<file path="src/rtl/gloves_defs.sv">
// Shared definitions for the glove tracking path: state encodings, coordinate
// width, camera geometry and default pixel-to-millimetre scale factors.
package gloves_defs;

    typedef enum logic {
        ST_LOST  = 1'b0,
        ST_TRACK = 1'b1
    } glove_state_t;

    localparam int COORD_W         = 16;
    localparam int FRAME_W         = 1280;
    localparam int FRAME_H         = 768;
    localparam int DEF_MM_PER_PX_X = 8;
    localparam int DEF_MM_PER_PX_Y = 8;

    function automatic logic [COORD_W-1:0] sat16(input logic [31:0] v);
        return (v > 32'h0000_FFFF) ? 16'hFFFF : v[COORD_W-1:0];
    endfunction

endpackage

</file>
<file path="src/rtl/glove_avg.sv">
// Running average over the last 2^AVG_LOG2 pushed samples; prime fills every
// entry with one value so the average jumps straight to it.
module glove_avg
    import gloves_defs::*;
#(
    parameter int AVG_LOG2 = 2
) (
    input  logic               clk,
    input  logic               reset,
    input  logic               push,
    input  logic               prime,
    input  logic [COORD_W-1:0] din,
    output logic [COORD_W-1:0] dout
);
    localparam int DEPTH = 1 << AVG_LOG2;
    localparam int SUM_W = COORD_W + AVG_LOG2;

    logic [COORD_W-1:0]  mem_q [DEPTH];
    logic [COORD_W-1:0]  mem_d [DEPTH];
    logic [AVG_LOG2-1:0] wr_ptr_q, wr_ptr_d;
    logic [SUM_W-1:0]    sum_q, sum_d;

    always_comb begin
        mem_d    = mem_q;
        wr_ptr_d = wr_ptr_q;
        sum_d    = sum_q;
        if (prime) begin
            for (int i = 0; i < DEPTH; i++) mem_d[i] = din;
            sum_d    = SUM_W'(din) << AVG_LOG2;
            wr_ptr_d = '0;
        end else if (push) begin
            mem_d[wr_ptr_q] = din;
            sum_d    = sum_q + SUM_W'(din) - SUM_W'(mem_q[wr_ptr_q]);
            wr_ptr_d = wr_ptr_q + 1'b1;
        end
    end

    always_ff @(posedge clk or negedge reset) begin
        if (!reset) begin
            for (int i = 0; i < DEPTH; i++) mem_q[i] <= '0;
            wr_ptr_q <= '0;
            sum_q    <= '0;
        end else begin
            mem_q    <= mem_d;
            wr_ptr_q <= wr_ptr_d;
            sum_q    <= sum_d;
        end
    end

    assign dout = COORD_W'(sum_q >> AVG_LOG2);

endmodule

</file>
<file path="src/rtl/glove_tracker.sv">
// Per-glove tracker: scales camera centroids to mm, averages them, debounces the
// pinch flag and gates catching with a post-release cooldown. 3-stage pipeline.
module glove_tracker
    import gloves_defs::*;
#(
    parameter int MM_PER_PX_X = DEF_MM_PER_PX_X,
    parameter int MM_PER_PX_Y = DEF_MM_PER_PX_Y,
    parameter int AVG_LOG2    = 2,
    parameter int DEBOUNCE    = 3,
    parameter int COOLDOWN    = 64,
    parameter int MISS_LIMIT  = 8
) (
    input  logic               clk,
    input  logic               reset,
    input  logic               sample_valid,
    input  logic               sample_found,
    input  logic [10:0]        sample_x,
    input  logic [9:0]         sample_y,
    input  logic               sample_closed,
    output logic [COORD_W-1:0] glove_x,
    output logic [COORD_W-1:0] glove_y,
    output logic               glove_closed,
    output logic               can_catch,
    output logic               tracking,
    output logic               out_valid
);
    localparam int MW = $clog2(MISS_LIMIT + 1);
    localparam int DW = $clog2(DEBOUNCE + 1);
    localparam int CW = $clog2(COOLDOWN + 1);
    localparam logic [MW-1:0] MISS_LAST = MW'(MISS_LIMIT - 1);
    localparam logic [DW-1:0] DB_LAST   = DW'(DEBOUNCE - 1);
    localparam logic [CW-1:0] COOL_LOAD = CW'(COOLDOWN);

    // Reset asserts asynchronously but releases two clocks later, in step with clk.
    logic [1:0] rs_q, rs_d;
    logic       rst_n;
    assign rs_d  = {rs_q[0], 1'b1};
    assign rst_n = rs_q[1];
    always_ff @(posedge clk or negedge reset) begin
        if (!reset) rs_q <= 2'b00;
        else        rs_q <= rs_d;
    end

    // S1: scale to mm
    logic               v1_q, f1_q, c1_q;
    logic               v1_d, f1_d, c1_d;
    logic [COORD_W-1:0] x1_q, y1_q, x1_d, y1_d;

    always_comb begin
        v1_d = sample_valid;
        f1_d = f1_q;
        c1_d = c1_q;
        x1_d = x1_q;
        y1_d = y1_q;
        if (sample_valid) begin
            f1_d = sample_found;
            c1_d = sample_closed;
            x1_d = sat16(32'(sample_x) * 32'(MM_PER_PX_X));
            if (32'(sample_y) >= 32'(FRAME_H))
                y1_d = '0;
            else
                y1_d = sat16((32'(FRAME_H - 1) - 32'(sample_y)) * 32'(MM_PER_PX_Y));
        end
    end

    // S2: averaging, FSM, debounce, cooldown
    glove_state_t   state_q, state_d;
    logic [MW-1:0]  miss_q, miss_d;
    logic [DW-1:0]  db_q, db_d;
    logic [CW-1:0]  cool_q, cool_d;
    logic           closed_q, closed_d;
    logic           upd_q, upd_d;
    logic           push, prime;
    logic [COORD_W-1:0] avg_x, avg_y;

    assign prime = v1_q && f1_q && (state_q == ST_LOST);
    assign push  = v1_q && f1_q && (state_q == ST_TRACK);
    assign upd_d = v1_q && f1_q;

    glove_avg #(.AVG_LOG2(AVG_LOG2)) u_avg_x (
        .clk(clk), .reset(rst_n), .push(push), .prime(prime), .din(x1_q), .dout(avg_x)
    );
    glove_avg #(.AVG_LOG2(AVG_LOG2)) u_avg_y (
        .clk(clk), .reset(rst_n), .push(push), .prime(prime), .din(y1_q), .dout(avg_y)
    );

    always_comb begin
        state_d  = state_q;
        miss_d   = miss_q;
        db_d     = db_q;
        cool_d   = cool_q;
        closed_d = closed_q;
        if (v1_q) begin
            if (cool_q != '0) cool_d = cool_q - 1'b1;
            if (state_q == ST_LOST) begin
                if (f1_q) begin
                    state_d = ST_TRACK;
                    miss_d  = '0;
                    db_d    = '0;
                end
            end else if (!f1_q) begin
                if (miss_q == MISS_LAST) begin
                    state_d  = ST_LOST;
                    miss_d   = '0;
                    db_d     = '0;
                    closed_d = 1'b0;
                    if (closed_q) cool_d = COOL_LOAD;
                end else begin
                    miss_d = miss_q + 1'b1;
                end
            end else begin
                miss_d = '0;
                if (c1_q != closed_q) begin
                    if (db_q == DB_LAST) begin
                        closed_d = ~closed_q;
                        db_d     = '0;
                        if (closed_q) cool_d = COOL_LOAD;
                    end else begin
                        db_d = db_q + 1'b1;
                    end
                end else begin
                    db_d = '0;
                end
            end
        end
    end

    // S3: registered outputs
    logic [COORD_W-1:0] gx_q, gx_d, gy_q, gy_d;
    logic               gc_q, gc_d, cc_q, cc_d, trk_q, trk_d, ov_q, ov_d;

    always_comb begin
        gx_d  = upd_q ? avg_x : gx_q;
        gy_d  = upd_q ? avg_y : gy_q;
        ov_d  = upd_q;
        gc_d  = closed_q;
        trk_d = (state_q == ST_TRACK);
        cc_d  = (state_q == ST_TRACK) && (cool_q == '0);
    end

    always_ff @(posedge clk or negedge rst_n) begin
        if (!rst_n) begin
            v1_q <= 1'b0; f1_q <= 1'b0; c1_q <= 1'b0; x1_q <= '0; y1_q <= '0;
            state_q <= ST_LOST; miss_q <= '0; db_q <= '0; cool_q <= '0;
            closed_q <= 1'b0; upd_q <= 1'b0;
            gx_q <= '0; gy_q <= '0; gc_q <= 1'b0; cc_q <= 1'b0; trk_q <= 1'b0; ov_q <= 1'b0;
        end else begin
            v1_q <= v1_d; f1_q <= f1_d; c1_q <= c1_d; x1_q <= x1_d; y1_q <= y1_d;
            state_q <= state_d; miss_q <= miss_d; db_q <= db_d; cool_q <= cool_d;
            closed_q <= closed_d; upd_q <= upd_d;
            gx_q <= gx_d; gy_q <= gy_d; gc_q <= gc_d; cc_q <= cc_d; trk_q <= trk_d; ov_q <= ov_d;
        end
    end

    assign glove_x      = gx_q;
    assign glove_y      = gy_q;
    assign glove_closed = gc_q;
    assign can_catch    = cc_q;
    assign tracking     = trk_q;
    assign out_valid    = ov_q;

endmodule

</file>
<file path="config.mk">
export PLATFORM = ihp-sg13g2
export DESIGN_NAME = glove_tracker
export DESIGN_NICKNAME = d
export VERILOG_FILES = /design/src/rtl/gloves_defs.sv /design/src/rtl/glove_avg.sv /design/src/rtl/glove_tracker.sv
export SDC_FILE = /design/constraint.sdc
export NUM_CORES = 1
export LEC_CHECK = 0
export BUFFER_PORTS_ARGS = -buffer_cell sg13g2_buf_2
export CAP_MARGIN = 20
export CORE_UTILIZATION = 56
export CTS_BUF_LIST = sg13g2_buf_16
export CTS_CLUSTER_DIAMETER = 120
export CTS_CLUSTER_SIZE = 6
export DETAILED_ROUTE_END_ITERATION = 7
export PLACE_DENSITY_LB_ADDON = 0.08
export SYNTH_ARGS = -nofsm -noshare
export SYNTH_HDL_FRONTEND = slang
export SYNTH_SLANG_ARGS = --single-unit
</file>
<file path="constraint.sdc">
create_clock -name clk -period 10.5 [get_ports clk]
set_clock_uncertainty 0.15 [all_clocks]
set_input_delay 1.575 -clock clk [delete_from_list [all_inputs] [get_ports clk]]
set_output_delay 1.575 -clock clk [all_outputs]
set_load 0.01 [all_outputs]
</file>
## After elaboration in Yosys (flattened, before gate mapping)

Cells that the tools add are included.

| word-level totals | value |
|---|---|
| bits in registers | 252 |
| input port bits | 26 |
| output and inout port bits | 36 |
| logic and storage cells | 120 |

| cells by class | value |
|---|---|
| add/sub/neg operators | 10 |
| order comparisons | 6 |
| equality and inequality tests | 5 |
| multiplexer cells | 51 |
| bitwise logic cells | 4 |
| reductions and logical operators | 14 |

Operators by type and width:

| kind | count |
|---|---|
| 64-bit two-way mux | 4 |
| 64-bit bitwise mux | 2 |
| 16-bit two-way mux | 8 |
| 18-bit two-way mux | 4 |
| 16-bit binary-select mux with 2-bit select | 2 |
| 16-bit demux with 2-bit select | 2 |
| 7-bit two-way mux | 7 |
| 18-bit by 16-bit subtractor with 18-bit output | 2 |
| 32-bit by 16-bit > comparator with 1-bit output, second input constant | 1 |
| 2-bit two-way mux | 10 |
| 18-bit by 14-bit adder with 18-bit output | 1 |
| 18-bit by 16-bit adder with 18-bit output | 1 |
| 4-bit two-way mux | 4 |
| 10-bit by 10-bit subtractor with 11-bit output, first input constant | 1 |
| 10-bit >= comparator, second input constant | 1 |
| 1-bit two-way mux | 8 |
| 7-bit logical NOT | 1 |
| 7-bit nonzero test | 1 |
| 7-bit by 1-bit subtractor with 7-bit output, second input constant | 1 |
| 2-bit by 1-bit adder with 2-bit output, second input constant | 3 |
| 3-bit >= comparator, second input constant | 2 |
| 1-bit logical AND | 6 |
| 3-bit by 1-bit < comparator with 1-bit output, second input constant | 2 |
| 2-bit inverter with 3-bit output | 2 |
| 10 further kinds | 14 |

## Depth between registers and ports, before layout

Gate-level depths: netlist (run 1).

| logic depth | value |
|---|---|
| depth in word-level cells | 8 |
| mapped depth | 16 |
| gate-level depth less buffers | 12 |

## Hierarchy

Synthesis (run 1) repeated with hierarchy kept, for this count alone.

| second synthesis, totals | value |
|---|---|
| cells, all modules | 1534 |
| area total of the unflattened synthesis | 26821.0 sq um |

By module, submodules not included:

| module | times used | cells an instance | area an instance (sq um) | seq. area each (sq um) |
|---|---|---|---|---|
| glove_avg | 2 | 653 | 10577.4 | 4115.1 |
| glove_tracker | 1 | 228 | 5666.2 | 3821.1 |

## Worst setup path after synthesis (run 1)

No wires, ideal clock.

| path | value |
|---|---|
| kind | flip-flop to flip-flop |
| start point | reg u_avg_x.wr_ptr_q[1] |
| end point | reg u_avg_x.sum_q[17] |
| library setup time | 0.119 ns |
| arrival time | 2.294 ns |
| required time | 10.231 ns |
| path slack | 7.937 ns |
| stages on the path, launching flop included | 17 |
| buffers on the path | 4 |
| clock period less this slack | 2.563 ns |
| cells stage by stage | dfrbpq_1 -> buf_4 -> mux4_1 -> buf_2 -> o21ai_1 -> a21o_1 -> a221oi_1 -> buf_2 -> a221oi_1 -> buf_2 -> a21o_1 -> nand4_1 -> a21o_1 -> o21ai_1 -> mux2_1 -> mux2_1 -> a21o_1 |

| between the ends | value |
|---|---|
| longest elaborated chain between the ends | 7 |

RTL lines:

| what | line | RTL |
|---|---|---|
| from (decl) | glove_avg.sv:20 | `logic [AVG_LOG2-1:0] wr_ptr_q, wr_ptr_d;` |
| from (signal assigned) | glove_avg.sv:45 | `wr_ptr_q <= wr_ptr_d;` |
| 2-bit inverter with 3-bit output (not written as such) | glove_avg.sv:33 | `sum_d = sum_q + SUM_W'(din) - SUM_W'(mem_q[wr_ptr_q]);` |
| 16-bit binary-select mux with 2-bit select | glove_avg.sv:33 |  |
| 16-bit two-way mux (not written as such) (2 in a row) | glove_avg.sv:33 |  |
| 18-bit by 16-bit subtractor with 18-bit output | glove_avg.sv:33 |  |
| 18-bit two-way mux | glove_avg.sv:31 | `end else if (push) begin` |
| 18-bit two-way mux | glove_avg.sv:27 | `if (prime) begin` |
| to (signal assigned) | glove_avg.sv:46 | `sum_q <= sum_d;` |
| to (decl) | glove_avg.sv:21 | `logic [SUM_W-1:0] sum_q, sum_d;` |

No other way between the ends. The select of a mux whose other input is x is not followed.
A chain may end at the register's enable or synchronous reset.

## Final worst setup path (run 1)

| path | value |
|---|---|
| start point | reg u_avg_y.wr_ptr_q[1] |
| end point | reg u_avg_y.sum_q[17] |

| between the ends | value |
|---|---|
| longest elaborated chain between the ends | 7 |

RTL lines:

| what | line |
|---|---|
| from (decl) | glove_avg.sv:20 |
| from (signal assigned) | glove_avg.sv:45 |
| 2-bit inverter with 3-bit output (not written as such) | glove_avg.sv:33 |
| 16-bit binary-select mux with 2-bit select | glove_avg.sv:33 |
| 16-bit two-way mux (not written as such) (2 in a row) | glove_avg.sv:33 |
| 18-bit by 16-bit subtractor with 18-bit output | glove_avg.sv:33 |
| 18-bit two-way mux | glove_avg.sv:31 |
| 18-bit two-way mux | glove_avg.sv:27 |
| to (signal assigned) | glove_avg.sv:46 |
| to (decl) | glove_avg.sv:21 |

No other way between the ends. The select of a mux whose other input is x is not followed.

==> parameters.txt, run 1 <==
Parameter                              Value

Status
  Outcome    finished with violations
  Violated checks    max-fanout violations

Critical path
  Type of the worst setup path    reg2reg
  Required time reported for the critical path endpoint    10.52 ns
  Cell-by-cell trace of the critical path    buf_1, mux4_1, xnor2_1, o21ai_1, a21oi_2, a221oi_1, a221oi_1, nor4_2, o21ai_1, a221oi_1, a22oi_1, mux2_1, a21o_1
  Crit-path leading delay family    compound AO/OA/AOI/OAI gates
  Sort of element at the end of the critical path    register
  Delay of the slowest cell on the worst path    0.45 ns
  Buffers and inverters on the worst path    1
  Worst EP arrival    3.36 ns
  Maximum net fanout on the critical path    8
  Dominant cell type by count on the critical path    a221oi_1
  Slowest cell on crit path    a221oi_1
  Critical Path Source Type    register

Detailed routing
  Via density    6.582
  Remaining design rule violation count    0
  Remaining antenna violation count after routing    0
  Detailed router's first-iteration violation count    480
  Number of detailed-route iterations in the first pass    5
  Avg WL per Cell    28.03 um
  Wire length after detailed routing    33780 um
  Via total after detailed routing    7931

STA
  Final critical-path required period    3.340 ns
  Total count of hold-check failures in the final report    0
  Total negative setup slack    0 ns
  Upper clock frequency limit    0.2994 GHz
  Unrepaired setup endpoints after global routing    no
  Max transition margin    0.8051
  Max-fanout violation count    1
  Final-report max-slew violation count    0
  Actual slew at the worst max-slew pin    0.4886 ns
  Final setup violation count    0
  Share of the clock period used by the worst path after layout    0.3181

Yosys
  Number of flip-flops and latches in the synthesized netlist    198
  Main synth FF type    dfrbpq_1
  Mean cell area of the mapped netlist    18.54 um2
  Top-count cell post-synth    dfrbpq_1
  Biggest area contributors in the synthesized netlist    dfrbpq_1 48%, mux2_1 12%, xnor2_1 4.1%
  Top cell type's share of synthesized area    0.4827
  Post-synthesis cell count    1084
  Cell type with the largest total area after synthesis    dfrbpq_1
  Post-Syn Area    0.02010 mm2
  Sequential element share of the synthesized area    0.4827
  Synthesized net count    1110
  Count of yosys warnings during synthesis    1
  Synth cell types    35
  Ranking of synthesized cells by instance count    198 x dfrbpq_1, 138 x mux2_1, 98 x nand2_1

Placed design
  Port Buf Inserts    61
  Estimated wirelength of the detail-placed design    24960 um
  RD Place Congestion    0.4765

Clock network
  H-tree lvl count    5
  Clock transition at the register clock pins on the worst setup and hold paths after CTS    0.02 ns
  Clock buffer depth    3
  Setup fix buffers added after clock tree synthesis    0
  CTS resizes    0
  Number of buffers inserted by hold repair at cts    0
  CTS Buf Count    49
  CTS Root Buffer Type    buf_16
  CTS tree    built
  Later-pin clock latency in the skew report    0.29 ns
  Number of sinks handled by clock tree synthesis    198

Floorplan
  Initial Util    0.5737
  Die footprint    0.05037 mm2
  Top-level I/O count    62
  Die Span Y    224.4 um
  Cell row count    49
  Tapcell Cnt    0
  Core area    0.03503 mm2
  Die width    224.4 um

Layout
  Fraction of layout cells with a size suffix above 1    0.09627
  Final-stage net count    1227
  Synth-to-layout area growth    12.77%
  Total inserted antenna cells    0

Global route
  Via count of the first global-routing pass    8587
  GRT Residual Overflow    0
  First-pass GRT wire length    54970 um
  Pin count of the biggest net entering global routing    17
  Initial antenna violation count    0
  Gr usage total    0.09058

Flow run
  Number of max-capacitance violations reported    0

Min path
  Class of the most critical hold timing path    reg2reg
-- state kept, by name, indices dropped and copies added, names as in the netlist, 2 cells and up --
register,count
u_avg_x.wr_ptr_q,2
u_avg_x.mem_q,44
cool_q,7
glove_x,16
u_avg_y.sum_q,16
u_avg_x.sum_q,16
db_q,2
y1_q,10
glove_y,16
x1_q,11
rs_q,2
u_avg_y.mem_q,40
miss_q,4
u_avg_y.wr_ptr_q,2
-- per-stage QoR --
stage	hold WS [ns]	utilization	worst slack, ns	area [um2]	instances
4_1_cts	0.04658	0.6469	7.200	22660	1205
6_report	0.04332	0.6469	7.160	22660	1205
2_1_floorplan	0.03358	-	6.677	20100	1084
3_3_place_gp	0.03726	0.5826	7.307	20410	1150
5_1_grt	0.05176	0.6469	6.846	22660	1205
3_5_place_dp	0.04018	0.5826	7.213	20410	1150
-- cell type report --
class	count	area (um2)
clock buffer	49	2223
clock inverter	6	32.66
fill	1673	12370
inverter	31	168.7
multi-input combinational	760	9259
sequential	198	9700
tie	1	7.258
timing repair buffer	160	1272
-- path summary, 6_finish.rpt --
kind                                           from                end  slack (ns)  cells after the start
worst max-delay path            u_avg_y.wr_ptr_q[1]  u_avg_y.sum_q[17]        7.16                     13
worst min-delay path                        rs_q[0]            rs_q[1]        0.04                      0
worst max register to register  u_avg_y.wr_ptr_q[1]  u_avg_y.sum_q[17]        7.16                     13
worst min register to register              rs_q[0]            rs_q[1]        0.04                      0
max in group asynchronous                   rs_q[1]        glove_x[14]        8.70                      5
min in group asynchronous                   rs_q[1]            y1_q[3]        0.34                      0
-- worst reg2reg max path, stage delays in order, from the launching register on --
cell,delay [ns]
dfrbpq_1,0.24
buf_1,0.25
mux4_1,0.34
xnor2_1,0.15
o21ai_1,0.15
a21oi_2,0.15
a221oi_1,0.45
a221oi_1,0.20
nor4_2,0.29
o21ai_1,0.14
a221oi_1,0.32
a22oi_1,0.14
mux2_1,0.16
a21o_1,0.11
-- metal layers --
metal   part of all wire  vias up  track usage  wire length (um)
Metal5          0.000089        -            0                 3
Metal4             0.023        3     0.001388               764
Metal3              0.48      125       0.1548             16090
Metal2              0.50     3627       0.2118             16920
Metal1                 -     4176            -                 -
-- kinds of logic after synthesis --
| kind of cell | after synthesis | synth area share |
|---|---|---|
| AO/OA/AOI/OAI | 214 | 0.1098 |
| XOR/XNOR | 75 | 0.05417 |
| buffers and inverters | 125 | 0.05625 |
| flip-flops | 198 | 0.4827 |
| multiplexers | 159 | 0.1644 |
| other | 1 | 0.0003612 |
| AND/OR/NAND/NOR | 312 | 0.1324 |
-- cell usage in the layout (no fill, tap or decap), drive strengths merged, types with 20 or more instances in the layout --
master and n:
nand2b 27, a21o 29, dfrbpq 198, buf 209, a221oi 21, nor2 60
a21oi 71, mux2 138, o21ai 77, nor3 20, inv 37, xnor2 57
nor2b 21, nand2 98, mux4 21
Power of run 1 is left out: the tool's default activity adds up to more than one toggle a clock period on the data nets, which glitch-free logic cannot reach.
==> inputs of run 2 (changes only) <==
clock period = 3.1 ns   (was 10.5 ns; I/O delays follow)
==> run 2 against run 1 <==
Compared with the run above: the flow still finishes with violations (max-fanout violations); highest routed layer is now Metal4; setup slack got worse by 7.0 ns; largest cell class unchanged; cell area increased by 0.67%; via count increased by 0.87%.
==> parameters.txt, run 2 (synthesized netlist as in run 1, its figures left out) <==
Parameter                              Value

Status
  Outcome    finished with violations
  Violated checks    max-fanout violations

Detailed routing
  Avg WL per Cell    27.57 um (-1.6%)
  Wire length after detailed routing    33720 um (-0.17%)
  Number of detailed-route iterations in the first pass    4 (-1)
  Via total after detailed routing    8000 (+0.87%)
  Detailed router's first-iteration violation count    401 (-16%)
  Remaining design rule violation count    0 (unchanged)
  Via density    6.541 (-0.61%)
  Remaining antenna violation count after routing    0 (unchanged)

Critical path
  Register-to-register setup slack    0.17 ns (-6.99 ns)
  Cell depth of the worst flop-to-flop path    13 (unchanged)
  Required time reported for the critical path endpoint    3.13 ns (-7.39 ns)
  Worst reg2reg path endpoint    u_avg_x.sum_q[17]
  Maximum net fanout on the critical path    8 (unchanged)
  Worst EP arrival    2.96 ns (-0.40 ns)
  Sort of element at the end of the critical path    register
  Worst flop-to-flop path startpoint    u_avg_x.wr_ptr_q[1]
  Type of the worst setup path    reg2reg
  Critical Path Source Type    register
  Launch point of the worst path    u_avg_x.wr_ptr_q[1]

Min path
  Worst hold path startpoint    rs_q[0]
  Cell count of the worst hold path    0 (unchanged)
  Class of the most critical hold timing path    reg2reg
  Worst hold path endpoint    rs_q[1]

Flow run
  Number of max-capacitance violations reported    0 (unchanged)

STA
  Actual slew at the worst max-slew pin    0.5679 ns (+0.07930 ns)
  Share of the clock period used by the worst path after layout    0.9461 (+0.6279)
  Unrepaired setup endpoints after global routing    no
  Upper clock frequency limit    0.3410 GHz (+14%)
  Max transition margin    0.7735 (-0.03163)
  Total count of hold-check failures in the final report    0 (unchanged)
  Final critical-path required period    2.933 ns (-0.4076 ns)
  Final-report max-slew violation count    0 (unchanged)
  Max-fanout violation count    1 (unchanged)
  Total negative setup slack    0 ns (unchanged)
  Final setup violation count    0 (unchanged)

Layout
  Largest registers ranked by flip-flop count    u_avg_x.mem_q x44, u_avg_y.mem_q x40
  Synth-to-layout area growth    13.52%
  Most common cell after layout, fill and taps aside    dfrbpq_1
  Register bank with the most flops    u_avg_x.mem_q
  Fill cell instance count of the final layout    1628 (-2.7%)
  Total inserted antenna cells    0 (unchanged)
  Max reg flops    44 (unchanged)
  Final-stage net count    1245 (+1.5%)
  Multi-input gate area in the final layout    0.009259 mm2 (unchanged)
  Fraction of layout cells with a size suffix above 1    0.1047 (+0.008395)
  Reg area    0.009702 mm2 (about the same)
  Most frequent cells in the layout    197 x dfrbpq_1, 138 x mux2_1, 106 x buf_1

Placed design
  Port Buf Inserts    61 (unchanged)
  Estimated wirelength of the detail-placed design    24930 um (-0.13%)
  RD Place Congestion    0.4825 (+1.3%)

Clock network
  Later-pin clock latency in the skew report    0.29 ns (about the same)
  H-tree lvl count    5 (unchanged)
  Clock buffer depth    3 (unchanged)
  Number of sinks handled by clock tree synthesis    198 (unchanged)
  Number of buffers inserted by hold repair at cts    0 (unchanged)
  CTS Buf Count    49 (unchanged)
  Clock transition at the register clock pins on the worst setup and hold paths after CTS    0.02 ns (about the same)
  CTS tree    built
  CTS Root Buffer Type    buf_16

Floorplan
  Die footprint    0.05037 mm2 (unchanged)
  Die width    224.4 um (unchanged)
  Top-level I/O count    62 (unchanged)
  Initial Util    0.5737 (unchanged)
  Cell row count    49 (unchanged)
  Tapcell Cnt    0 (unchanged)
  Core area    0.03503 mm2 (unchanged)
  Die Span Y    224.4 um (unchanged)

Global route
  First-pass GRT wire length    53760 um (-2.2%)
  Initial antenna violation count    0 (unchanged)
  Via count of the first global-routing pass    8322 (-3.1%)
  GRT Residual Overflow    0 (unchanged)
  Gr usage total    0.08860 (-0.001978)
  Pin count of the biggest net entering global routing    17 (unchanged)
-- run 2: changes by cell type in the layout (fill, tap and decap cells not counted), sizes merged --
cell,change
buf,+18
-- run 2: metrics by stage --
step                      utilization  hold slack (ns)  instances  area [um2]  worst slack, ns
after global placement         0.5841          0.03581       1156       20460           0.1410
after floorplan                     -          0.03357       1084       20100           0.5371
after detailed placement       0.5841          0.03874       1156       20460          0.07288
after CTS                      0.6485          0.04487       1211       22710          0.05877
after global routing           0.6513          0.04924       1223       22810         0.005747
final                          0.6513          0.04269       1223       22810           0.1672
-- run 2: worst max-delay path by stage --
stage                                   end  slack (ns)  cells past startpoint
final                     u_avg_x.sum_q[17]        0.17                     13
after global routing      u_avg_x.sum_q[17]       0.006                     13
after CTS                 u_avg_x.sum_q[17]        0.06                     12
after detailed placement  u_avg_x.sum_q[17]        0.07                     12
after global placement    u_avg_y.sum_q[16]        0.14                     13
after floorplan           u_avg_x.sum_q[17]        0.54                     16
-- run 2: timing repair --
action / CTS / global route
gates resized for setup: 0 / 2
endpoints found under the hold margin: 0 / 0
setup endpoints to repair: 0 / 10
setup buffers: 0 / 12
-- run 2: metal layers --
metal / GRT usage / routed length (um) / share of wire / vias up
Metal2: 0.2085 / 17170 / 0.51 / 3663
Metal3: 0.1515 / 15960 / 0.47 / 117
Metal5: 0 / 0 / 0 / -
Metal4: 0 / 593 / 0.018 / 0
Metal1: - / - / - / 4220
-- run 2: critical path, stage by stage (launching register included) --
cell,delay [ns]
dfrbpq_1,0.30
buf_1,0.23
buf_2,0.20
mux4_1,0.29
xnor2_1,0.25
nand2b_1,0.14
a22oi_1,0.14
a21o_1,0.13
nand4_1,0.21
a21o_1,0.21
o21ai_1,0.16
mux2_1,0.14
mux2_1,0.16
a21o_1,0.11
-- run 2: final cells by class --
class | count | area share
Multi-Input combinational cell | 760 | 0.4058
Tie cell | 1 | 0.0003181
Sequential cell | 198 | 0.4252
Clock inverter | 6 | 0.001432
Clock buffer | 49 | 0.09742
Timing Repair Buffer | 178 | 0.06235
Inverter | 31 | 0.007396
Power of run 2 is left out for the same reason.
==> inputs of run 3 (changes only) <==
HOLD_SLACK_MARGIN = 0.06   (was unset)
==> run 3 against run 2 <==
Compared with the run above: register-to-register slack barely moved; the flow still finishes with violations (max-fanout violations); critical endpoint unchanged; fmax hardly changed; largest cell class unchanged; wire length is essentially flat; setup slack gained 0.00069 ns; critical path depth unchanged.
==> parameters.txt, run 3 (synthesized netlist as in run 1, its figures left out) <==
Parameter                              Value

Detailed routing
  Via total after detailed routing    7972 (-0.35%)
  Metal3 wire len    15920 um (-0.21%)
  Wire length on Metal2    17200 um (+0.15%)
  Wire length after detailed routing    33710 um (about the same)
  Via density    6.513 (-0.43%)
  Remaining antenna violation count after routing    0 (unchanged)
  Detailed router's first-iteration violation count    385 (-4.0%)
  Length of routed Metal4 wiring    593 um (unchanged)
  Number of detailed-route iterations in the first pass    4 (unchanged)
  Avg WL per Cell    27.54 um (-0.10%)
  Remaining design rule violation count    0 (unchanged)

Critical path
  Maximum net fanout on the critical path    8 (unchanged)
  Worst reg2reg path endpoint    u_avg_x.sum_q[17]
  Worst EP arrival    2.96 ns (about the same)
  Worst flop-to-flop path startpoint    u_avg_x.wr_ptr_q[1]
  Register-to-register setup slack    0.17 ns (about the same)
  Required time reported for the critical path endpoint    3.13 ns (about the same)
  Launch point of the worst path    u_avg_x.wr_ptr_q[1]
  Critical Path Source Type    register
  Cell depth of the worst flop-to-flop path    13 (unchanged)
  Sort of element at the end of the critical path    register
  Type of the worst setup path    reg2reg

Layout
  Synth-to-layout area growth    13.61% (about the same)
  Final-stage net count    1246 (+0.080%)
  Fill cell instance count of the final layout    1626 (-0.12%)
  Fraction of layout cells with a size suffix above 1    0.1046 (about the same)
  Largest registers ranked by flip-flop count    u_avg_x.mem_q x44, u_avg_y.mem_q x40
  Most common cell after layout, fill and taps aside    dfrbpq_1
  Total inserted antenna cells    0 (unchanged)
  Final core utilization    0.6518 (about the same)
  Reg area    0.009702 mm2 (unchanged)
  Max reg flops    44 (unchanged)
  Multi-input gate area in the final layout    0.009259 mm2 (unchanged)
  Most frequent cells in the layout    197 x dfrbpq_1, 138 x mux2_1, 106 x buf_1
  Register bank with the most flops    u_avg_x.mem_q

Floorplan
  Cell row count    49 (unchanged)
  Die footprint    0.05037 mm2 (unchanged)
  Core area    0.03503 mm2 (unchanged)
  Die width    224.4 um (unchanged)
  Die Span Y    224.4 um (unchanged)
  Initial Util    0.5737 (unchanged)
  Top-level I/O count    62 (unchanged)
  Tapcell Cnt    0 (unchanged)

Global route
  Via count of the first global-routing pass    8328 (+0.072%)
  Most Used Layer, Global Route    Metal2
  Global routing usage on Metal3    0.1515 (about the same)
  Pin count of the biggest net entering global routing    17 (unchanged)
  First-pass GRT wire length    53800 um (about the same)
  Initial antenna violation count    0 (unchanged)
  GRT Residual Overflow    0 (unchanged)
  Gr usage total    0.08866 (about the same)
  GR Metal4 Demand/Resource    0 (unchanged)
  Metal2 track demand over resource    0.2087 (about the same)

STA
  Actual slew at the worst max-slew pin    0.5690 ns (+0.001074 ns)
  Final-report max-slew violation count    0 (unchanged)
  Hold_ws    0.09049 ns (+0.04780 ns)
  Unrepaired setup endpoints after global routing    no
  Max transition margin    0.7731 (about the same)
  Final critical-path required period    2.932 ns (-0.0006920 ns)
  Upper clock frequency limit    0.3411 GHz (about the same)
  Total count of hold-check failures in the final report    0 (unchanged)
  Share of the clock period used by the worst path after layout    0.9458 (about the same)
  Total negative setup slack    0 ns (unchanged)
  Final setup violation count    0 (unchanged)
  Max-fanout violation count    1 (unchanged)

Min path
  Class of the most critical hold timing path    reg2reg
  Worst hold path endpoint    glove_closed
  Worst hold path startpoint    closed_q
  Cell count of the worst hold path    0 (unchanged)

Placed design
  Port Buf Inserts    61 (unchanged)
  RD Place Congestion    0.4825 (unchanged)
  Estimated wirelength of the detail-placed design    24930 um (unchanged)

Clock network
  H-tree lvl count    5 (unchanged)
  Clock buffer depth    3 (unchanged)
  Number of sinks handled by clock tree synthesis    198 (unchanged)
  CTS Root Buffer Type    buf_16
  CTS tree    built
  Clock transition at the register clock pins on the worst setup and hold paths after CTS    0.02 ns (about the same)
  CTS Buf Count    49 (unchanged)
  Later-pin clock latency in the skew report    0.29 ns (about the same)

Flow run
  Number of max-capacitance violations reported    0 (unchanged)

Status
  Outcome    finished with violations
  Violated checks    max-fanout violations
==> run 3: worst max-delay path, stage by stage, from the launching register on <==
cell and delay, ns:
dfrbpq_1 0.30, buf_1 0.23, buf_2 0.20, mux4_1 0.29, xnor2_1 0.25, nand2b_1 0.14
a22oi_1 0.14, a21o_1 0.13, nand4_1 0.21, a21o_1 0.21, o21ai_1 0.16, mux2_1 0.14
mux2_1 0.16, a21o_1 0.11
==> run 3: final cells by class <==
cell class                 count  share of cell area
tie                            1           0.0003179
sequential                   198              0.4249
inverter                      31            0.007391
clock buffer                  49             0.09735
multi-input combinational    760              0.4055
clock inverter                 6            0.001431
timing repair buffer         179             0.06302
==> run 3: per-layer routing <==
metal / part of all wire / vias up
Metal4: 0.018 / 0
Metal2: 0.51 / 3635
Metal3: 0.47 / 116
Metal5: 0 / -
Metal1: - / 4221
==> run 3: metrics by stage <==
stage	std cells	setup WS, ns	cell area [um2]
global placement	1156	0.1410	20460
floorplan	1084	0.5371	20100
CTS	1212	0.05877	22730
finish	1224	0.1679	22830
detailed placement	1156	0.07288	20460
global route	1224	0.005747	22830
==> run 3: how the worst max path moves through the flow <==
stage | end | slack, ns | cells past startpoint
after floorplan | u_avg_x.sum_q[17] | 0.54 | 16
after detailed placement | u_avg_x.sum_q[17] | 0.07 | 12
after CTS | u_avg_x.sum_q[17] | 0.06 | 12
after global placement | u_avg_y.sum_q[16] | 0.14 | 13
after global routing | u_avg_x.sum_q[17] | 0.006 | 13
final | u_avg_x.sum_q[17] | 0.17 | 13
==> run 3: timing repair <==
action / CTS / global route
hold buffers: 1 / 0
setup buffers: 0 / 12
hold endpoints to repair: 1 / 0
resized for setup: 0 / 2
endpoints found under the setup margin: 0 / 10
Power of run 3 is left out for the same reason.
